$ cat src/rtl/fifo_flop_queue_if.sv
// Handshake bundle for fifo_flop_queue: write data/request, read request,
// and the head word plus status flags coming back from the queue.
interface fifo_flop_queue_if #(
    parameter int bits = 32
);
    logic [bits-1:0] Din;
    logic            push;
    logic            pop;
    logic [bits-1:0] Dout;
    logic            full;
    logic            pndng;

    // Producer/consumer side: drives requests, observes head and flags
    modport master (
        output Din, push, pop,
        input  Dout, full, pndng
    );

    // Queue side: accepts requests, presents head and flags
    modport slave (
        input  Din, push, pop,
        output Dout, full, pndng
    );
endinterface

$ cat src/rtl/fifo_flop_queue.sv
// Single-clock flop-based FIFO with first-word fall-through.
// Storage is a bank of flops; the head word is mux-selected by the read
// pointer and forced to zero while the queue is empty.
module fifo_flop_queue #(
    parameter int bits  = 32,
    parameter int depth = 16
) (
    input  logic             clk,
    input  logic             rst,
    fifo_flop_queue_if.slave bus
);
    localparam int          AW      = $clog2(depth);
    localparam logic [AW:0] DEPTH_C = (AW+1)'(depth);

    // Occupancy; one bit wider than the pointers so "full" is distinguishable
    logic [AW:0]     count;
    logic [AW-1:0]   wr_ptr_reg;
    logic [AW-1:0]   rd_ptr_reg;
    logic [bits-1:0] mem_reg [depth];

    logic full_int;
    logic pndng_int;
    logic pop_ok;
    logic push_ok;

    // Flags come only from the registered count, so no request-to-output path
    assign full_int  = (count == DEPTH_C);
    assign pndng_int = (count != '0);

    // A pop frees the head slot this cycle, which lets a push land even when full
    assign pop_ok  = bus.pop && pndng_int;
    assign push_ok = bus.push && (!full_int || pop_ok);

    assign bus.full  = full_int;
    assign bus.pndng = pndng_int;
    assign bus.Dout  = pndng_int ? mem_reg[rd_ptr_reg] : '0;

    // Storage bank: clear everything on reset, otherwise write the tail slot
    always_ff @(posedge clk) begin
        if (rst) begin
            for (int i = 0; i < depth; i++) begin
                mem_reg[i] <= '0;
            end
        end else if (push_ok) begin
            mem_reg[wr_ptr_reg] <= bus.Din;
        end
    end

    // Pointers and occupancy; pointers wrap naturally since depth is a power of two
    always_ff @(posedge clk) begin
        if (rst) begin
            count      <= '0;
            wr_ptr_reg <= '0;
            rd_ptr_reg <= '0;
        end else begin
            if (push_ok) begin
                wr_ptr_reg <= wr_ptr_reg + 1'b1;
            end
            if (pop_ok) begin
                rd_ptr_reg <= rd_ptr_reg + 1'b1;
            end
            case ({push_ok, pop_ok})
                2'b10:   count <= count + 1'b1;
                2'b01:   count <= count - 1'b1;
                default: count <= count;
            endcase
        end
    end
endmodule

$ cat src/flat_wrapper.sv
// flat-port wrapper written by rule: the top's interface ports become plain ports
module fifo_flop_queue_flat 
#(
    parameter int bits  = 32,
    parameter int depth = 16
)
  (clk, rst, bus_Din, bus_push, bus_pop, bus_Dout, bus_full, bus_pndng);
  fifo_flop_queue_if #(.bits(bits)) bus_i ();
  input  logic clk;
  input  logic rst;
  input wire logic [$bits(bus_i.Din)-1:0] bus_Din;
  input wire logic [$bits(bus_i.push)-1:0] bus_push;
  input wire logic [$bits(bus_i.pop)-1:0] bus_pop;
  output wire logic [$bits(bus_i.Dout)-1:0] bus_Dout;
  output wire logic [$bits(bus_i.full)-1:0] bus_full;
  output wire logic [$bits(bus_i.pndng)-1:0] bus_pndng;
  assign bus_i.Din = bus_Din;
  assign bus_i.push = bus_push;
  assign bus_i.pop = bus_pop;
  assign bus_Dout = bus_i.Dout;
  assign bus_full = bus_i.full;
  assign bus_pndng = bus_i.pndng;
  fifo_flop_queue #(.bits(bits), .depth(depth)) u_core (.clk(clk), .rst(rst), .bus(bus_i));
endmodule
$ cat config.mk
export PLATFORM = ihp-sg13g2
export DESIGN_NAME = fifo_flop_queue_flat
export DESIGN_NICKNAME = d
export VERILOG_FILES = /design/src/rtl/fifo_flop_queue_if.sv /design/src/rtl/fifo_flop_queue.sv /design/src/flat_wrapper.sv
export SDC_FILE = /design/constraint.sdc
export NUM_CORES = 1
export LEC_CHECK = 0
export CORE_UTILIZATION = 30
export CTS_CLUSTER_SIZE = 4
export DETAILED_ROUTE_END_ITERATION = 8
export DONT_BUFFER_PORTS = 1
export PLACE_DENSITY_LB_ADDON = 0.25
export SLEW_MARGIN = 20
export SYNTH_ARGS = -nofsm -noshare
export SYNTH_HDL_FRONTEND = slang
export SYNTH_SLANG_ARGS = --single-unit
$ cat constraint.sdc
create_clock -name clk -period 2.5 [get_ports clk]
set_clock_uncertainty 0.05 [all_clocks]
set_input_delay 0.5 -clock clk [delete_from_list [all_inputs] [get_ports clk]]
set_output_delay 0.5 -clock clk [all_outputs]
set_load 0.02 [all_outputs]
$ cat ihp-sg13g2_excerpts/config.mk
# Some lines of ihp-sg13g2/config.mk
# A value set with ?= is a default, which the design's own settings replace.
export DONT_USE_CELLS += \
sg13g2_lgcp_1 \
sg13g2_sighold \
sg13g2_slgcp_1 \
sg13g2_dfrbp_2
export MIN_ROUTING_LAYER    ?= Metal2
export MAX_ROUTING_LAYER    ?= Metal5
$ cat ihp-sg13g2_excerpts/tech.lef
# Some lines of ihp-sg13g2/lef/sg13g2_tech.lef
LAYER Metal2
  TYPE ROUTING ;
  DIRECTION VERTICAL ;
  PITCH 0.48 ;
  WIDTH 0.20 ;
END Metal2
LAYER Metal3
  TYPE ROUTING ;
  DIRECTION HORIZONTAL ;
  PITCH 0.42 ;
  WIDTH 0.20 ;
END Metal3
LAYER Metal4
  TYPE ROUTING ;
  DIRECTION VERTICAL ;
  PITCH 0.48 ;
  WIDTH 0.20 ;
END Metal4
LAYER Metal5
  TYPE ROUTING ;
  DIRECTION HORIZONTAL ;
  PITCH 0.42 ;
  WIDTH 0.20 ;
END Metal5
# Some lines of ihp-sg13g2/lef/sg13g2_stdcell.lef
SITE CoreSite
  CLASS CORE ;
  SIZE 0.48 BY 3.78 ;
END CoreSite
$ cat ihp-sg13g2_excerpts/setRC.tcl
# Some lines of ihp-sg13g2/setRC.tcl
# kohm/um and pF/um, for estimates until the routed wires are extracted.
set_layer_rc -layer Metal2 -resistance 2.53519E-03 -capacitance 1.69121E-04
set_layer_rc -layer Metal3 -resistance 1.54329E-03 -capacitance 1.82832E-04
set_layer_rc -layer Metal4 -resistance 6.31424E-04 -capacitance 1.66454E-04
set_layer_rc -layer Metal5 -resistance 6.84051E-04 -capacitance 8.57431E-05
set_wire_rc -signal -resistance 2.07259E-03 -capacitance 1.73072E-04
set_wire_rc -clock -resistance 2.48603E-03 -capacitance 1.44812E-04
$ cat ihp-sg13g2_excerpts/cells.lib
/* An excerpt, not the whole library; the values are those that the flow read. Cells: for some kinds
   of gate, the type with the most total area after synthesis (run 1). Some cells of the worst setup
   path after synthesis (run 1) are included. Delay tables are given for some arcs of that path.
   Where several tables fit an arc's edges, the slowest sets its delay; tables that set no delay on
   this path are left out. The other tables are samples, cut to their first index points. Everything
   else is left out. */
/* ihp-sg13g2/lib/sg13g2_stdcell_typ_1p20V_25C.lib */
library (sg13g2_stdcell_typ_1p20V_25C) {
  delay_model : table_lookup;
  capacitive_load_unit (1,pf);
  leakage_power_unit : "1pW";
  time_unit : "1ns";
  voltage_unit : "1V";
  input_threshold_pct_fall : 50;
  input_threshold_pct_rise : 50;
  nom_temperature : 25;
  nom_voltage : 1.2;
  output_threshold_pct_fall : 50;
  output_threshold_pct_rise : 50;
  slew_lower_threshold_pct_fall : 20;
  slew_lower_threshold_pct_rise : 20;
  slew_upper_threshold_pct_fall : 80;
  slew_upper_threshold_pct_rise : 80;
  operating_conditions (sg13g2_stdcell_typ_1p20V_25C) {
    process : 1;
    temperature : 25;
    voltage : 1.2;
  }
  lu_table_template (TIMING_DELAY_7x7ds1) {
    variable_1 : input_net_transition;
    variable_2 : total_output_net_capacitance;
  }
  power_lut_template (passive_POWER_7x1ds1) {
    variable_1 : input_transition_time;
  }
  cell (sg13g2_and2_1) {
    area : 9.072;
    pin (X) {
      direction : "output";
      function : "(A*B)";
      timing () {
        related_pin : "B";
        timing_sense : positive_unate;
        timing_type : combinational;
        cell_fall (TIMING_DELAY_7x7ds1) {
          index_1 ("0.0186, 0.0966, 0.174, 0.3294, 0.6408, 1.263, 2.5074");
          index_2 ("0.001, 0.0234, 0.039, 0.0648, 0.108, 0.18, 0.3");
          values ( \
            "0.0614448, 0.117965, 0.153018, 0.210706, 0.306659, 0.466508, 0.732921", \
            "0.0973659, 0.155017, 0.190214, 0.247848, 0.344, 0.503835, 0.770086", \
            "0.120862, 0.179861, 0.215178, 0.272913, 0.36892, 0.528953, 0.795142", \
            "0.154212, 0.216689, 0.252002, 0.309939, 0.406068, 0.566132, 0.832455", \
            "0.199945, 0.269128, 0.304506, 0.362277, 0.458214, 0.618285, 0.88465", \
            "0.256306, 0.336777, 0.373573, 0.431159, 0.526749, 0.68673, 0.952606", \
            "0.325908, 0.424188, 0.463893, 0.524454, 0.62005, 0.77953, 1.04597" \
          );
        }
      }
    }
    pin (A) {
      direction : "input";
      capacitance : 0.00254256;
      rise_capacitance : 0.00254437;
      fall_capacitance : 0.00254074;
    }
    pin (B) {
      direction : "input";
      capacitance : 0.00253612;
      rise_capacitance : 0.0025895;
      fall_capacitance : 0.00248274;
    }
  }
  cell (sg13g2_buf_4) {
    area : 14.5152;
    pin (X) {
      direction : "output";
      function : "A";
      timing () {
        related_pin : "A";
        timing_sense : positive_unate;
        timing_type : combinational;
        cell_rise (TIMING_DELAY_7x7ds1) {
          index_1 ("0.0186, 0.0966, 0.174, 0.3294, 0.6408, 1.263, 2.5074");
          index_2 ("0.001, 0.0936, 0.156, 0.2592, 0.432, 0.72, 1.2");
          values ( \
            "0.0708627, 0.146472, 0.190494, 0.262318, 0.382614, 0.582578, 0.915767", \
            "0.112562, 0.189354, 0.233147, 0.305124, 0.425221, 0.625319, 0.958699", \
            "0.142069, 0.221334, 0.264958, 0.336668, 0.456993, 0.657009, 0.989728", \
            "0.186016, 0.270647, 0.313167, 0.384914, 0.504516, 0.704125, 1.03711", \
            "0.250398, 0.343617, 0.387176, 0.458528, 0.576566, 0.774763, 1.10751", \
            "0.343592, 0.452729, 0.497676, 0.567669, 0.685707, 0.882699, 1.21466", \
            "0.476174, 0.609273, 0.659483, 0.731131, 0.84833, 1.04444, 1.3752" \
          );
        }
      }
    }
    pin (A) {
      direction : "input";
      capacitance : 0.00370215;
      rise_capacitance : 0.0038592;
      fall_capacitance : 0.00354511;
    }
  }
  cell (sg13g2_dfrbpq_1) {
    area : 48.9888;
    cell_leakage_power : 510.516;
    pin (Q) {
      direction : "output";
      function : "IQ";
    }
    pin (CLK) {
      direction : "input";
      capacitance : 0.00276968;
      rise_capacitance : 0.00296935;
      fall_capacitance : 0.00253673;
      internal_power () {
        rise_power (passive_POWER_7x1ds1) {
          index_1 ("0.0186, 0.0966, 0.174");
          values ( \
            "0.0110468, 0.0106605, 0.0106869" \
          );
        }
      }
    }
    pin (D) {
      direction : "input";
      capacitance : 0.00141962;
      rise_capacitance : 0.00140953;
      fall_capacitance : 0.00142972;
    }
    pin (RESET_B) {
      direction : "input";
      capacitance : 0.00508666;
      rise_capacitance : 0.00509659;
      fall_capacitance : 0.00507838;
    }
    ff (IQ,IQN) {
      clear : "RESET_B'";
      clocked_on : "CLK";
      next_state : "D";
    }
  }
  cell (sg13g2_mux4_1) {
    area : 38.1024;
    cell_leakage_power : 464.975;
    pin (X) {
      direction : "output";
      function : "(A0*(!S0*!S1))+(A1*(S0*!S1))+(A2*(!S0*S1))+(A3*(S0*S1))";
      timing () {
        related_pin : "S0";
        timing_sense : negative_unate;
        timing_type : combinational;
        when : "(A2 * !A3 * S1)";
        cell_fall (TIMING_DELAY_7x7ds1) {
          index_1 ("0.0186, 0.0966, 0.174, 0.3294, 0.6408, 1.263, 2.5074");
          index_2 ("0.001, 0.0234, 0.039, 0.0648, 0.108, 0.18, 0.3");
          values ( \
            "0.194835, 0.275779, 0.316005, 0.376246, 0.473544, 0.633285, 0.898353", \
            "0.234428, 0.315231, 0.355565, 0.416041, 0.513167, 0.672991, 0.938279", \
            "0.259685, 0.3404, 0.380296, 0.440952, 0.538142, 0.697789, 0.963171", \
            "0.296848, 0.377372, 0.417106, 0.477745, 0.574825, 0.734406, 0.999884", \
            "0.352369, 0.433161, 0.472763, 0.533236, 0.630368, 0.789764, 1.05485", \
            "0.432988, 0.514317, 0.554269, 0.61458, 0.711835, 0.871289, 1.13639", \
            "0.545097, 0.628162, 0.66899, 0.729649, 0.827378, 0.987331, 1.25271" \
          );
        }
      }
    }
    pin (A0) {
      direction : "input";
      capacitance : 0.0027824;
      rise_capacitance : 0.00282588;
      fall_capacitance : 0.00273892;
    }
    pin (A1) {
      direction : "input";
      capacitance : 0.00275974;
      rise_capacitance : 0.00280055;
      fall_capacitance : 0.00271894;
    }
    pin (A2) {
      direction : "input";
      capacitance : 0.00278105;
      rise_capacitance : 0.0028228;
      fall_capacitance : 0.0027393;
    }
    pin (A3) {
      direction : "input";
      capacitance : 0.00284281;
      rise_capacitance : 0.00288339;
      fall_capacitance : 0.00280222;
    }
    pin (S0) {
      direction : "input";
      capacitance : 0.00824878;
      rise_capacitance : 0.00983066;
      fall_capacitance : 0.0066669;
    }
    pin (S1) {
      direction : "input";
      capacitance : 0.00501805;
      rise_capacitance : 0.0050733;
      fall_capacitance : 0.0049628;
    }
  }
  cell (sg13g2_nand2_1) {
    area : 7.2576;
    cell_leakage_power : 81.2456;
    pin (Y) {
      direction : "output";
      function : "!(A*B)";
    }
    pin (A) {
      direction : "input";
      capacitance : 0.00288593;
      rise_capacitance : 0.00292764;
      fall_capacitance : 0.00284422;
    }
    pin (B) {
      direction : "input";
      capacitance : 0.00297812;
      rise_capacitance : 0.00309603;
      fall_capacitance : 0.0028602;
    }
  }
  cell (sg13g2_nor2b_1) {
    area : 9.072;
    cell_leakage_power : 130.258;
    pin (Y) {
      direction : "output";
      function : "!(A+!B_N)";
    }
    pin (A) {
      direction : "input";
      capacitance : 0.00292348;
      rise_capacitance : 0.00299738;
      fall_capacitance : 0.00284958;
    }
    pin (B_N) {
      direction : "input";
      capacitance : 0.00226593;
      rise_capacitance : 0.00229613;
      fall_capacitance : 0.00223574;
    }
  }
}
# Yosys cells after proc, flatten, opt, wreduce, memory -nomap -nowiden
# Memory sizes are Yosys's and may differ from the RTL's. A register that Yosys moved wholly into a read port is not among the register bits.
# Index checks and enable logic that the tools add are counted.
[op_classes]
div = 0
n_shift = 0
addsub = 4
n_mul = 0
n_bitwise = 0
n_reduce_logical = 7
eq_ne = 3
n_lt_le_gt_ge = 0
mux = 12
[ops]
columns = ["op", "count"]
rows = [
  ["two-way mux 32 bit", 2],
  ["OR reduction 32 bit", 1],
  ["two-way mux 4 bit", 3],
  ["one-hot mux 5 bit (2 select lines)", 1],
  ["adder 4 x 1 -> 4 bit (second input constant)", 2],
  ["two-way mux 1 bit", 6],
  ["adder 5 x 1 -> 5 bit (second input constant)", 1],
  ["equality test 5 bit (second input constant)", 1],
  ["nonzero test 5 bit", 1],
  ["subtractor 5 x 1 -> 5 bit (second input constant)", 1],
  ["equality test 2 x 1 -> 1 bit (second input constant)", 1],
  ["equality test 2 bit (second input constant)", 1],
  ["logical AND 1 bit", 2],
  ["nonzero test 2 bit", 1],
  ["zero test 1 bit", 1],
  ["logical OR 1 bit", 1],
]
[totals]
mem_bits_rw = 512
inputBits = 36
mem_count = 1
rom_bits = 0
output_inout_bits = 34
latch_bits = 0
reg_bits = 13
elab_cells = 30
[mem_list]
columns = ["name", "depth", "width", "rd", "rd_clocked_by_memory_dff", "wr", "line", "rtl"]
rows = [
  ["u_core.mem_reg", 16, 32, 1, 1, 16, "fifo_flop_queue.sv:19", "logic [bits-1:0] mem_reg [depth];"],
]

# Depth between registers and ports, before layout
# Gate-level depths: netlist (run 1).
[logic_depth]
depth_word = 9
depth_mapped = 10
ltp_nobuf = 5

# Worst setup path before layout (run 1)
# Ideal clock, no wire load.
[synth_path]
path_type = "reg-to-output"
startpoint = "register with a tool-made name"
endpoint = "output bus_Dout[19]"
stages_incl_launch_ff = 7
path_slack_ps = 823
arrival_ps = 1127
t_required_ps = 1950
cell_sequence = "dfrbpq_1 -> buf_2 -> buf_4 -> buf_2 -> mux4_1 -> mux4_1 -> and2_1"
[synth_lines]
columns = ["item", "line", "rtl"]
rows = [
  ["end, declared", "flat_wrapper.sv:14", "output wire logic [$bits(bus_i.Dout)-1:0] bus_Dout;"],
]

# Cells and area after synthesis (run 1), for the excerpt's cell types
[synth_cells_by_type]
columns = ["cell", "count", "total_area_um2"]
rows = [
  ["dfrbpq_1", 529, 25915.1],
  ["mux4_1", 160, 6096.4],
  ["nor2b_1", 322, 2921.2],
  ["nand2_1", 361, 2620.0],
  ["buf_4", 40, 580.6],
  ["and2_1", 37, 335.7],
  ["types not in the excerpt (30)", 841, 12689.8],
  ["total", 2290, 51158.7],
]

# Worst setup path after synthesis (run 1), arc by arc
# Ideal clock, no wire load.
[synth_path_start]
path_type = "reg-to-output"
launch_clock_arrival_ns = 0.0000
[synth_path_arcs]
columns = ["cell", "pins", "edges", "in_slew_ns", "fanout", "load_cap_pF", "cell_delay_ns"]
rows = [
  ["dfrbpq_1", "CLK->Q", "rise->rise", 0.0000, 1, 0.0027, 0.1522],
  ["buf_2", "A->X", "rise->rise", 0.0235, 4, 0.0130, 0.0769],
  ["buf_4", "A->X", "rise->rise", 0.0385, 8, 0.0285, 0.1040],
  ["buf_2", "A->X", "rise->rise", 0.0459, 10, 0.0983, 0.2117],
  ["mux4_1", "S0->X", "rise->fall", 0.2082, 1, 0.0028, 0.2744],
  ["mux4_1", "A3->X", "fall->fall", 0.0406, 1, 0.0025, 0.1856],
  ["and2_1", "B->X", "fall->fall", 0.0450, 1, 0.0200, 0.1219],
]
[synth_path_end]
arrival_ns = 1.1267
t_required_ns = 1.9500
path_slack_ns = 0.8233

==> flow_results.xml, run 1 <==
<?xml version="1.0" encoding="UTF-8"?>
<metrics>
  <group name="yosys">
    <metric name="synth_simple_gate_area_frac" unit="">0.1253</metric>
    <metric name="synth.distinct_cells" unit="">36</metric>
    <metric name="netlist_instances" unit="">2290</metric>
    <metric name="synth_area_leader_cell" unit="">sg13g2_dfrbpq_1</metric>
    <metric name="post_synth_design_cell_area" unit="um^2">51160</metric>
    <metric name="synth_compound_gate_area_share" unit="">0.03600</metric>
    <metric name="yosys.area.top_type_share" unit="">0.5066</metric>
    <metric name="synthesis.area_per_instance" unit="um^2">22.34</metric>
    <metric name="synth-xor-area-share" unit="">0.002837</metric>
    <metric name="ys.warnings.count" unit="">1</metric>
    <metric name="synth.yosys.seq_area_share" unit="">0.5066</metric>
    <metric name="yosys_register_bits" unit="">529</metric>
    <metric name="main_combinational_cell_family_by_area_after_synthesis" unit="">multiplexers</metric>
    <metric name="synthMuxAreaShare" unit="">0.2335</metric>
    <metric name="synthTopCellsByArea" unit="">sg13g2_dfrbpq_1 51%, sg13g2_mux4_1 12%, sg13g2_mux2_1 11%</metric>
  </group>
  <group name="flow_run">
    <metric name="drv.max_cap_violation_count" unit="">0</metric>
  </group>
  <group name="placement">
    <metric name="gp_congestion" unit="">0.4597</metric>
    <metric name="io_buffers" unit="">0</metric>
    <metric name="place.detailed.hpwl" unit="mm">70.66</metric>
    <metric name="post_dp_cell_area" unit="um^2">52470</metric>
    <metric name="dp_worst_setup_slack" unit="ns">0.1060</metric>
  </group>
  <group name="clock_tree">
    <metric name="cts_inserted_buffers" unit="">182</metric>
    <metric name="cts.hold.buffers_added" unit="">0</metric>
    <metric name="tritoncts_clock_tree" unit="">done</metric>
    <metric name="clock_root_buffer" unit="">sg13g2_buf_16</metric>
    <metric name="path_clk_slew" unit="ns">0.02</metric>
    <metric name="insertion_delay" unit="ns">0.41</metric>
    <metric name="clock_sink_count" unit="">529</metric>
    <metric name="cts-root-to-sink-buffers" unit="">4</metric>
    <metric name="post_cts.repair.setup_buffers" unit="">0</metric>
    <metric name="cts.htree.levels" unit="">5</metric>
  </group>
  <group name="cells_and_area">
    <metric name="antenna-diode-count" unit="">0</metric>
    <metric name="final_nets" unit="">3005</metric>
    <metric name="postLayoutCoreUtil" unit="">0.3625</metric>
    <metric name="post_route_cells_drive_above_1_share" unit="">0.1073</metric>
    <metric name="postLayoutCellArea" unit="um^2">61010</metric>
    <metric name="area.growth.synth_to_final" unit="%">19.26</metric>
    <metric name="largest_reg_flops" unit="">512</metric>
  </group>
  <group name="setup_path">
    <metric name="timing_worst_setup_path_type" unit="">reg -&gt; out</metric>
    <metric name="critical_path_required" unit="ns">1.95</metric>
    <metric name="worstPathArrival" unit="ns">1.79</metric>
    <metric name="cp_max_fo" unit="">8</metric>
    <metric name="timing.critical_path.from_type" unit="">flip-flop</metric>
    <metric name="timing.critical_path.to_type" unit="">primary output</metric>
    <metric name="regToRegSetupSlack" unit="ns">0.57</metric>
  </group>
  <group name="die">
    <metric name="die_h" unit="um">448.0</metric>
    <metric name="io_pins" unit="">70</metric>
    <metric name="core_region_area" unit="um^2">168300</metric>
    <metric name="effective_utilization_at_floorplan" unit="">0.3039</metric>
    <metric name="dieArea" unit="um^2">200700</metric>
    <metric name="tapcell.inserted" unit="">0</metric>
    <metric name="std_cell_rows" unit="">108</metric>
    <metric name="die_x" unit="um">448.0</metric>
  </group>
  <group name="outcome">
    <metric name="result_of_the_run" unit="">finished, violations left</metric>
    <metric name="failed_checks" unit="">fanout limit</metric>
  </group>
  <group name="detailed_routing">
    <metric name="final_routed_drc_violation_total" unit="">0</metric>
    <metric name="drt_iter0_drc" unit="">716</metric>
    <metric name="detail-route-antenna-nets" unit="">0</metric>
    <metric name="average_detailed_routed_wire_length_per_instance" unit="um">34.54</metric>
    <metric name="totalWireLength" unit="mm">102.7</metric>
    <metric name="vias" unit="">17500</metric>
    <metric name="viasPerCell" unit="">5.884</metric>
    <metric name="first_pass_iters" unit="">5</metric>
  </group>
  <group name="global_route">
    <metric name="number_of_global_route_vias_before_repair" unit="">18940</metric>
    <metric name="grt_antenna_before_repair" unit="">1</metric>
    <metric name="grt_pass1_wl" unit="mm">152.3</metric>
    <metric name="grtUsageTotal" unit="">0.06622</metric>
    <metric name="maximum_number_of_pins_on_one_net_before_global_route_repair" unit="">338</metric>
    <metric name="grt-ovfl-total" unit="">0</metric>
  </group>
  <group name="power">
    <metric name="power_per_cell_area" unit="nW/um^2">460.7</metric>
    <metric name="vdd.ir_drop.worst" unit="mV">9.147</metric>
    <metric name="total_leakage_power" unit="nW">7148</metric>
  </group>
  <group name="sta">
    <metric name="rsz0062_at_grt" unit="">false</metric>
    <metric name="fmax" unit="MHz">426.6</metric>
    <metric name="report.final.hold_viol_count" unit="">0</metric>
    <metric name="timing.final.ws_setup" unit="ns">0.1557</metric>
    <metric name="final.period_utilization" unit="">0.9377</metric>
    <metric name="setup_total_negative_slack" unit="ns">0</metric>
    <metric name="count_of_final_setup_violators" unit="">0</metric>
    <metric name="min_period" unit="ns">2.344</metric>
    <metric name="slew-limit-headroom" unit="">0.6169</metric>
    <metric name="drv_fanout" unit="">2</metric>
    <metric name="max_slew.worst_pin.slew" unit="ns">0.9607</metric>
    <metric name="timing_max_transition_violations_final" unit="">0</metric>
  </group>
  <group name="min_path">
    <metric name="hp-class" unit="">in -&gt; reg</metric>
  </group>
</metrics>
kinds of logic after synthesis:
| kind of cell | after synthesis |
|---|---|
| AO/OA/AOI/OAI | 201 |
| XOR/XNOR | 10 |
| buffers and inverters | 297 |
| flip-flops | 529 |
| multiplexers | 482 |
| other | 1 |
| AND/OR/NAND/NOR | 770 |
where the power goes:
part / switching, mW / internal [mW]
clock: 3.80 / 10.8
sequential: 0.0863 / 11.7
combinational: 0.879 / 0.846
worst max-delay path, cell delays in order (launching register included):
cell and delay [ns]:
sg13g2_dfrbpq_1 0.22, sg13g2_buf_8 0.12, sg13g2_buf_2 0.15, sg13g2_buf_4 0.20
sg13g2_mux4_1 0.27, sg13g2_mux4_1 0.27, sg13g2_and2_1 0.16
cells in the mapped netlist (all sizes together):
library cell  number
tiehi              1
a22oi              2
nor2              16
nand2            369
nand2b             3
and3               1
xor2               6
a21oi              5
and2              38
and4               2
buf              228
nor4               1
inv               39
xnor2              4
nand3              5
mux2             322
dlygate4sd2       30
dfrbpq           529
o21ai            193
a21o               1
nor2b            323
mux4             160
nor3              10
nand4              2
layout by cell type, fill, tap and decap left out, drive strengths merged, types with 2 or more instances in the layout:
cell type	n
buf	412
and2	38
nand4	2
nand2b	3
xnor2	4
nand2	369
a22oi	2
tiehi	529
and4	2
mux2	322
dfrbpq	529
o21ai	193
nor2	16
mux4	160
nor2b	323
a21oi	5
nor3	10
nand3	5
inv	41
xor2	6
through the flow:
step                instances  hold WS (ns)  power (mW)
floorplan                2818        0.2218       13.24
global placement         2784        0.2304       13.51
detailed placement       2784        0.2357       13.52
CTS                      2973       0.05400       28.18
global route             2974       0.02839       28.80
finish                   2974        0.1080       28.11
routing by layer:
| layer | global-route usage | routed length (um) | vias up |
|---|---|---|---|
| Metal4 | 0.0007853 | 1099 | 0 |
| Metal1 | - | - | 9245 |
| Metal5 | 0 | 0 | - |
| Metal2 | 0.1570 | 54600 | 8105 |
| Metal3 | 0.1111 | 47020 | 148 |
final timing paths:
path	startpoint	to	depth (start not counted)
worst min-delay path	rst	u_core.count[1]	1
worst max register to register	u_core.count[0]	u_core.mem_reg[7][17]	8
worst min register to register	u_core.mem_reg[6][0]	u_core.mem_reg[6][0]	2
worst max-delay path	flip-flop	bus_Dout[8]	6
area by class of cell:
class | instances | area, um^2
timing repair buffer | 225 | 2201
fill | 10280 | 107300
tie | 529 | 3839
multi-input combinational | 1463 | 20350
clock inverter | 2 | 12.70
clock buffer | 187 | 8482
inverter | 39 | 214.1
sequential | 529 | 25920
what timing repair did:
| action | in CTS | in global routing |
|---|---|---|
| endpoints found under the setup margin | 8 | 10 |
| gates resized for setup | 3 | 4 |
| hold endpoints to repair | 0 | 0 |
| cloned | 0 | 0 |
Note: power is estimated with default switching activity, not from simulation.
==> run 2, diff against run 1 <==
Settings changed: CORE_MARGIN from default to 22, PLACE_DENSITY_LB_ADDON 0.25 to default.
==> run 2 against run 1 <==
Net effect:
- the run still ends with fanout limit unresolved
- critical path depth is 1 lower
- utilization is 0.37 points lower
- combinational power is 5% lower
- cell area hardly changed
- worst hold slack better by 0.043 ns
- final cell count is 0.20% higher
- register-to-register slack better by 0.16 ns
==> flow_results.xml, run 2 (synthesized netlist as in run 1, its figures left out) <==
<?xml version="1.0" encoding="UTF-8"?>
<metrics>
  <group name="global_route">
    <metric name="grt_antenna_before_repair" unit="">0</metric>
    <metric name="maximum_number_of_pins_on_one_net_before_global_route_repair" unit="">338</metric>
    <metric name="number_of_global_route_vias_before_repair" unit="">18960</metric>
    <metric name="grt_pass1_wl" unit="mm">147.2</metric>
    <metric name="grtUsageTotal" unit="">0.06126</metric>
    <metric name="grt-ovfl-total" unit="">0</metric>
  </group>
  <group name="sta">
    <metric name="timing.final.ws_setup" unit="ns">0.1613</metric>
    <metric name="slew-limit-headroom" unit="">0.8142</metric>
    <metric name="max_slew.worst_pin.slew" unit="ns">0.4660</metric>
    <metric name="fmax" unit="MHz">427.6</metric>
    <metric name="rsz0062_at_grt" unit="">false</metric>
    <metric name="timing_max_transition_violations_final" unit="">0</metric>
    <metric name="final.period_utilization" unit="">0.9355</metric>
    <metric name="count_of_final_setup_violators" unit="">0</metric>
    <metric name="min_period" unit="ns">2.339</metric>
    <metric name="setup_total_negative_slack" unit="ns">0</metric>
    <metric name="report.final.hold_viol_count" unit="">0</metric>
    <metric name="drv_fanout" unit="">1</metric>
  </group>
  <group name="cells_and_area">
    <metric name="final_nets" unit="">3011</metric>
    <metric name="post_route_cells_drive_above_1_share" unit="">0.1081</metric>
    <metric name="largest_reg_flops" unit="">512</metric>
    <metric name="layout.filler_cells" unit="">10270</metric>
    <metric name="layout_commonest_cell" unit="">sg13g2_tiehi</metric>
    <metric name="antenna-diode-count" unit="">0</metric>
    <metric name="final_instance_count_excl_fillers" unit="">2980</metric>
    <metric name="most-common-layout-cells" unit="">529 x sg13g2_tiehi, 528 x sg13g2_dfrbpq_1, 361 x sg13g2_nand2_1</metric>
    <metric name="area.growth.synth_to_final" unit="%">19.27</metric>
  </group>
  <group name="clock_tree">
    <metric name="cts-root-to-sink-buffers" unit="">4</metric>
    <metric name="cts_inserted_buffers" unit="">182</metric>
    <metric name="postCtsResizedCells" unit="">0</metric>
    <metric name="clock_sink_count" unit="">529</metric>
    <metric name="post_cts.repair.setup_buffers" unit="">0</metric>
    <metric name="cts.htree.levels" unit="">5</metric>
    <metric name="tritoncts_clock_tree" unit="">done</metric>
    <metric name="path_clk_slew" unit="ns">0.02</metric>
    <metric name="cts.hold.buffers_added" unit="">0</metric>
    <metric name="insertion_delay" unit="ns">0.40</metric>
    <metric name="clock_root_buffer" unit="">sg13g2_buf_16</metric>
  </group>
  <group name="detailed_routing">
    <metric name="detail-route-antenna-nets" unit="">0</metric>
    <metric name="average_detailed_routed_wire_length_per_instance" unit="um">33.18</metric>
    <metric name="totalWireLength" unit="mm">98.89</metric>
    <metric name="metal2_length" unit="mm">51.51</metric>
    <metric name="drt_iter0_drc" unit="">751</metric>
    <metric name="dr_wl_metal4" unit="mm">1.665</metric>
    <metric name="detailroute.wirelength.metal3" unit="mm">45.70</metric>
    <metric name="vias" unit="">17570</metric>
    <metric name="viasPerCell" unit="">5.894</metric>
    <metric name="final_routed_drc_violation_total" unit="">0</metric>
    <metric name="first_pass_iters" unit="">5</metric>
  </group>
  <group name="placement">
    <metric name="gp_congestion" unit="">0.4634</metric>
    <metric name="dp_worst_setup_slack" unit="ns">0.3609</metric>
    <metric name="place.detailed.hpwl" unit="mm">68.07</metric>
    <metric name="dp_cells" unit="">2791</metric>
    <metric name="io_buffers" unit="">0</metric>
  </group>
  <group name="setup_path">
    <metric name="timing_worst_setup_path_type" unit="">reg -&gt; out</metric>
    <metric name="critical_path_required" unit="ns">1.95</metric>
    <metric name="timing.critical_path.to_type" unit="">primary output</metric>
    <metric name="worstPathArrival" unit="ns">1.79</metric>
    <metric name="cp_max_fo" unit="">8</metric>
    <metric name="timing.critical_path.from_type" unit="">flip-flop</metric>
  </group>
  <group name="die">
    <metric name="dieArea" unit="um^2">208800</metric>
    <metric name="tapcell.inserted" unit="">0</metric>
    <metric name="die_x" unit="um">457.0</metric>
    <metric name="std_cell_rows" unit="">109</metric>
    <metric name="io_pins" unit="">70</metric>
    <metric name="effective_utilization_at_floorplan" unit="">0.3008</metric>
    <metric name="die_h" unit="um">457.0</metric>
    <metric name="core_region_area" unit="um^2">170100</metric>
  </group>
  <group name="power">
    <metric name="total_switching_power" unit="mW">4.690</metric>
    <metric name="power.sequential.fraction" unit="">0.419</metric>
    <metric name="vdd.ir_drop.worst" unit="mV">9.811</metric>
    <metric name="total_leakage_power" unit="nW">7274</metric>
    <metric name="power.share.switching" unit="">0.1673</metric>
    <metric name="combinational_share_of_power" unit="">0.059</metric>
    <metric name="internal-power" unit="mW">23.34</metric>
    <metric name="power_per_cell_area" unit="nW/um^2">459.4</metric>
    <metric name="share_clk_of_total_power" unit="">0.522</metric>
  </group>
  <group name="outcome">
    <metric name="result_of_the_run" unit="">finished, violations left</metric>
    <metric name="failed_checks" unit="">fanout limit</metric>
  </group>
  <group name="min_path">
    <metric name="hp-class" unit="">in -&gt; reg</metric>
  </group>
  <group name="flow_run">
    <metric name="drv.max_cap_violation_count" unit="">0</metric>
  </group>
</metrics>
-- run 2: cell types whose count changed in the layout (fill, tap and decap cells not counted) --
cell	delta
sg13g2_buf_1	+2
sg13g2_buf_2	+5
sg13g2_buf_4	+3
sg13g2_buf_8	-4
sg13g2_nand2_2	-1
sg13g2_nand2_1	+1
-- run 2: metal layers --
layer   global-route usage  up-vias  share of wire
Metal1                   -     9249              -
Metal2              0.1429     8119           0.52
Metal3              0.1040      193           0.46
Metal4            0.001854        4          0.017
Metal5                   0        -        0.00018
-- run 2: cell type report --
cell class / count / area [um^2] / share of cell area
flip-flops and latches: 529 / 25920 / 0.4247
multi-input cells: 1463 / 20340 / 0.3334
clock buffers: 187 / 8482 / 0.1390
tie cells: 529 / 3839 / 0.06292
repair buffers: 231 / 2210 / 0.03622
inverters: 39 / 214.1 / 0.003509
clock inverters: 2 / 12.70 / 0.0002081
-- run 2: final timing paths --
path                          from                     end  slack, ns  cells past startpoint
max                      flip-flop             bus_Dout[3]       0.16                      5
min reg2reg  u_core.mem_reg[15][2]   u_core.mem_reg[15][2]       0.24                      2
max reg2reg        u_core.count[0]  u_core.mem_reg[10][16]       0.73                      7
min                     bus_Din[6]   u_core.mem_reg[15][6]       0.15                      2
-- run 2: power groups by stage --
| stage | logic [mW] | clock network (mW) | registers, mW |
|---|---|---|---|
| 6_report | 1.65 | 14.6 | 11.7 |
| 5_1_grt | 1.79 | 15.1 | 11.8 |
| 4_1_cts | 1.67 | 14.7 | 11.7 |
| 3_5_place_dp | 1.67 | 0 | 11.8 |
| 2_1_floorplan | 1.48 | 0 | 11.8 |
| 3_3_place_gp | 1.66 | 0 | 11.8 |
-- run 2: worst max-delay path, cell delays in order, from the launching register on --
cell             delay (ns)
sg13g2_dfrbpq_1        0.20
sg13g2_buf_2           0.17
sg13g2_buf_1           0.34
sg13g2_mux4_1          0.34
sg13g2_mux4_1          0.20
sg13g2_and2_1          0.15
-- run 2: metrics by stage --
step           hold WS (ns)  total power [mW]  instance area (um^2)    util
2_1_floorplan        0.2218             13.24                 54990       -
3_3_place_gp         0.2314             13.47                 52510  0.3087
3_5_place_dp         0.2360             13.48                 52510  0.3087
4_1_cts             0.06715             28.08                 61000  0.3587
5_1_grt             0.08412             28.62                 61020  0.3588
6_report             0.1510             28.03                 61020  0.3588
==> run 3, diff against run 2 <==
Settings changed: ABC_AREA from default to 1, CAP_MARGIN from default to 20, CORE_UTILIZATION 30 to 25.
==> run 3 against run 2 <==
Net effect:
- the flow still finishes with violations (fanout limit)
- count of clock-buffer cells in the layout is the same
- fmax shrank 0.50%
- final cell count grew 28%
- largest cell class unchanged
==> flow_results.xml, run 3 <==
<?xml version="1.0" encoding="UTF-8"?>
<metrics>
  <group name="power">
    <metric name="power_per_cell_area" unit="nW/um^2">473.8</metric>
    <metric name="total_leakage_power" unit="nW">8553</metric>
    <metric name="vdd.ir_drop.worst" unit="mV">10.72</metric>
  </group>
  <group name="clock_tree">
    <metric name="path_clk_slew" unit="ns">0.02</metric>
    <metric name="clock_root_buffer" unit="">sg13g2_buf_16</metric>
    <metric name="cts-root-to-sink-buffers" unit="">4</metric>
    <metric name="cts.hold.buffers_added" unit="">0</metric>
    <metric name="insertion_delay" unit="ns">0.39</metric>
    <metric name="cts_inserted_buffers" unit="">182</metric>
    <metric name="cts.htree.levels" unit="">5</metric>
    <metric name="clock_sink_count" unit="">529</metric>
    <metric name="tritoncts_clock_tree" unit="">done</metric>
    <metric name="post_cts.repair.setup_buffers" unit="">0</metric>
  </group>
  <group name="cells_and_area">
    <metric name="layout_commonest_cell" unit="">sg13g2_o21ai_1</metric>
    <metric name="regArea" unit="um^2">25920</metric>
    <metric name="antenna-diode-count" unit="">0</metric>
    <metric name="final_nets" unit="">3848</metric>
    <metric name="area.growth.synth_to_final" unit="%">25.20</metric>
    <metric name="postLayoutCellArea" unit="um^2">60360</metric>
    <metric name="most-common-layout-cells" unit="">808 x sg13g2_o21ai_1, 529 x sg13g2_tiehi, 526 x sg13g2_dfrbpq_1</metric>
    <metric name="layout.filler_cells" unit="">12310</metric>
    <metric name="post_route_cells_drive_above_1_share" unit="">0.1066</metric>
    <metric name="multi_input_comb_area" unit="um^2">16730</metric>
    <metric name="largest_reg_flops" unit="">512</metric>
  </group>
  <group name="yosys">
    <metric name="netlist_instances" unit="">2991</metric>
    <metric name="synthTopCellsByArea" unit="">sg13g2_dfrbpq_1 54%, sg13g2_o21ai_1 15%, sg13g2_nand3_1 6.1%</metric>
    <metric name="synth_area_leader_cell" unit="">sg13g2_dfrbpq_1</metric>
    <metric name="ys.flop_type" unit="">sg13g2_dfrbpq_1</metric>
    <metric name="post_synth_design_cell_area" unit="um^2">48210</metric>
    <metric name="ys.warnings.count" unit="">1</metric>
    <metric name="yosys.area.top_type_share" unit="">0.5375</metric>
    <metric name="synth.distinct_cells" unit="">28</metric>
    <metric name="synthesis.area_per_instance" unit="um^2">16.12</metric>
    <metric name="synth.yosys.seq_area_share" unit="">0.5375</metric>
    <metric name="yosysMostFrequentCell" unit="">sg13g2_o21ai_1</metric>
    <metric name="yosys_register_bits" unit="">529</metric>
    <metric name="list_of_most_frequent_post_synthesis_cells" unit="">808 x sg13g2_o21ai_1, 529 x sg13g2_dfrbpq_1, 323 x sg13g2_nand3_1</metric>
  </group>
  <group name="global_route">
    <metric name="number_of_global_route_vias_before_repair" unit="">22610</metric>
    <metric name="grt_pass1_wl" unit="mm">167.2</metric>
    <metric name="grt-ovfl-total" unit="">0</metric>
    <metric name="grtUsageTotal" unit="">0.06099</metric>
    <metric name="grt_antenna_before_repair" unit="">2</metric>
    <metric name="maximum_number_of_pins_on_one_net_before_global_route_repair" unit="">17</metric>
  </group>
  <group name="die">
    <metric name="die_x" unit="um">483.2</metric>
    <metric name="die_h" unit="um">483.2</metric>
    <metric name="io_pins" unit="">70</metric>
    <metric name="tapcell.inserted" unit="">0</metric>
    <metric name="core_region_area" unit="um^2">190700</metric>
    <metric name="effective_utilization_at_floorplan" unit="">0.2528</metric>
    <metric name="std_cell_rows" unit="">115</metric>
    <metric name="dieArea" unit="um^2">233400</metric>
  </group>
  <group name="min_path">
    <metric name="hold_path.startpoint" unit="">rst</metric>
    <metric name="hp-class" unit="">in -&gt; reg</metric>
  </group>
  <group name="setup_path">
    <metric name="critPathCapture" unit="">bus_Dout[13]</metric>
    <metric name="cp_max_fo" unit="">8</metric>
    <metric name="timing_worst_setup_path_type" unit="">reg -&gt; out</metric>
    <metric name="worst_r2r_endpoint" unit="">u_core.mem_reg[7][28]</metric>
    <metric name="timing.critical_path.to_type" unit="">primary output</metric>
    <metric name="worstReg2RegStart" unit="">u_core.count[0]</metric>
    <metric name="critical_path_required" unit="ns">1.95</metric>
    <metric name="worst_r2r_path_cells" unit="">11</metric>
    <metric name="worstPathArrival" unit="ns">1.80</metric>
    <metric name="regToRegSetupSlack" unit="ns">0.48</metric>
    <metric name="timing.critical_path.from_type" unit="">flip-flop</metric>
  </group>
  <group name="detailed_routing">
    <metric name="drt_iter0_drc" unit="">1550</metric>
    <metric name="vias" unit="">23270</metric>
    <metric name="detailroute.wirelength.metal3" unit="mm">48.33</metric>
    <metric name="first_pass_iters" unit="">5</metric>
    <metric name="detail-route-antenna-nets" unit="">0</metric>
    <metric name="totalWireLength" unit="mm">112.8</metric>
    <metric name="dr_wl_metal4" unit="mm">6.738</metric>
    <metric name="metal2_length" unit="mm">57.68</metric>
    <metric name="average_detailed_routed_wire_length_per_instance" unit="um">29.55</metric>
    <metric name="viasPerCell" unit="">6.096</metric>
    <metric name="final_routed_drc_violation_total" unit="">0</metric>
  </group>
  <group name="sta">
    <metric name="timing.final.ws_setup" unit="ns">0.1495</metric>
    <metric name="min_period" unit="ns">2.351</metric>
    <metric name="max_slew.worst_pin.slew" unit="ns">0.6262</metric>
    <metric name="final.period_utilization" unit="">0.9402</metric>
    <metric name="timing.hold.ws" unit="ns">0.1353</metric>
    <metric name="fmax" unit="MHz">425.4</metric>
    <metric name="rsz0062_at_grt" unit="">true</metric>
    <metric name="slew-limit-headroom" unit="">0.7503</metric>
    <metric name="drv_fanout" unit="">1</metric>
    <metric name="timing_max_transition_violations_final" unit="">0</metric>
    <metric name="setup_total_negative_slack" unit="ns">0</metric>
    <metric name="report.final.hold_viol_count" unit="">0</metric>
    <metric name="count_of_final_setup_violators" unit="">0</metric>
  </group>
  <group name="placement">
    <metric name="gp_congestion" unit="">0.4681</metric>
    <metric name="place.detailed.hpwl" unit="mm">84.03</metric>
    <metric name="dp_worst_setup_slack" unit="ns">0.2340</metric>
    <metric name="io_buffers" unit="">0</metric>
    <metric name="post_dp_cell_area" unit="um^2">51610</metric>
  </group>
  <group name="outcome">
    <metric name="result_of_the_run" unit="">finished, violations left</metric>
    <metric name="failed_checks" unit="">fanout limit</metric>
  </group>
  <group name="flow_run">
    <metric name="drv.max_cap_violation_count" unit="">0</metric>
  </group>
</metrics>
==> run 3: cell count changes after synthesis, moves of 37 or more <==
cell,before,now
sg13g2_a21oi_1,3,286
sg13g2_mux4_1,160,0
sg13g2_nand2_1,361,310
sg13g2_buf_1,61,133
sg13g2_and2_1,37,0
sg13g2_nor2b_1,322,3
sg13g2_o21ai_1,193,808
sg13g2_nand2_2,8,49
sg13g2_mux2_1,317,0
sg13g2_inv_1,38,290
sg13g2_nand3_1,5,323
==> run 3: final cells by class <==
type,instances,area share
repair buffers,401,0.06015
multi-input cells,1861,0.2772
tie cells,529,0.06360
clock buffers,187,0.1405
clock inverters,2,0.0002104
flip-flops and latches,529,0.4294
inverters,308,0.02895
==> run 3: worst min path at each step <==
stage / depth (start not counted) / end
6_report: 1 / u_core.rd_ptr_reg[0]
3_5_place_dp: 2 / u_core.mem_reg[7][14]
4_1_cts: 2 / u_core.mem_reg[6][18]
2_1_floorplan: 2 / u_core.mem_reg[7][22]
5_1_grt: 2 / u_core.mem_reg[6][18]
3_3_place_gp: 2 / u_core.mem_reg[3][5]
==> run 3: repair_timing <==
action,in CTS,in global routing
gates cloned,0,0
pin swaps,0,5
gates resized for setup,36,50
endpoints found under the setup margin,32,32
==> run 3: logic make-up after synthesis <==
family | Yosys count | synth area share
AND/OR/NAND/NOR | 727 | 0.1285
AO/OA/AOI/OAI | 1128 | 0.2149
buffers and inverters | 600 | 0.1171
flip-flops | 529 | 0.5375
XOR/XNOR | 6 | 0.001806
other | 1 | 0.0001505
==> run 3: critical path: stages, from the launching register on <==
cell and delay (ns):
sg13g2_dfrbpq_2 0.24, sg13g2_buf_4 0.16, sg13g2_buf_2 0.13, sg13g2_buf_2 0.14, sg13g2_buf_1 0.15, sg13g2_a21oi_1 0.09
sg13g2_o21ai_1 0.05, sg13g2_a21o_1 0.12, sg13g2_nand3_1 0.11, sg13g2_a21oi_2 0.12, sg13g2_buf_8 0.11
==> run 3: per-stage QoR <==
stage | utilization | power, mW | std cells
2_1_floorplan | - | 13.20 | 3519
3_3_place_gp | 0.2706 | 13.96 | 3628
3_5_place_dp | 0.2706 | 13.98 | 3628
4_1_cts | 0.3156 | 28.60 | 3817
5_1_grt | 0.3165 | 29.30 | 3817
6_report | 0.3165 | 28.60 | 3817
==> run 3: power by group <==
group | switching [mW] | internal (mW) | total (mW)
clock | 3.77 | 10.8 | 14.6
combinational | 1.51 | 0.750 | 2.26
sequential | 0.0559 | 11.7 | 11.7
total | 5.33 | 23.3 | 28.6
==> run 3: metal layers <==
layer / track usage / up-vias / share of wire
Metal2: 0.1523 / 10830 / 0.51
Metal1: - / 11630 / -
Metal4: 0.002887 / 4 / 0.060
Metal3: 0.09462 / 798 / 0.43
Metal5: 0 / - / 0.00047
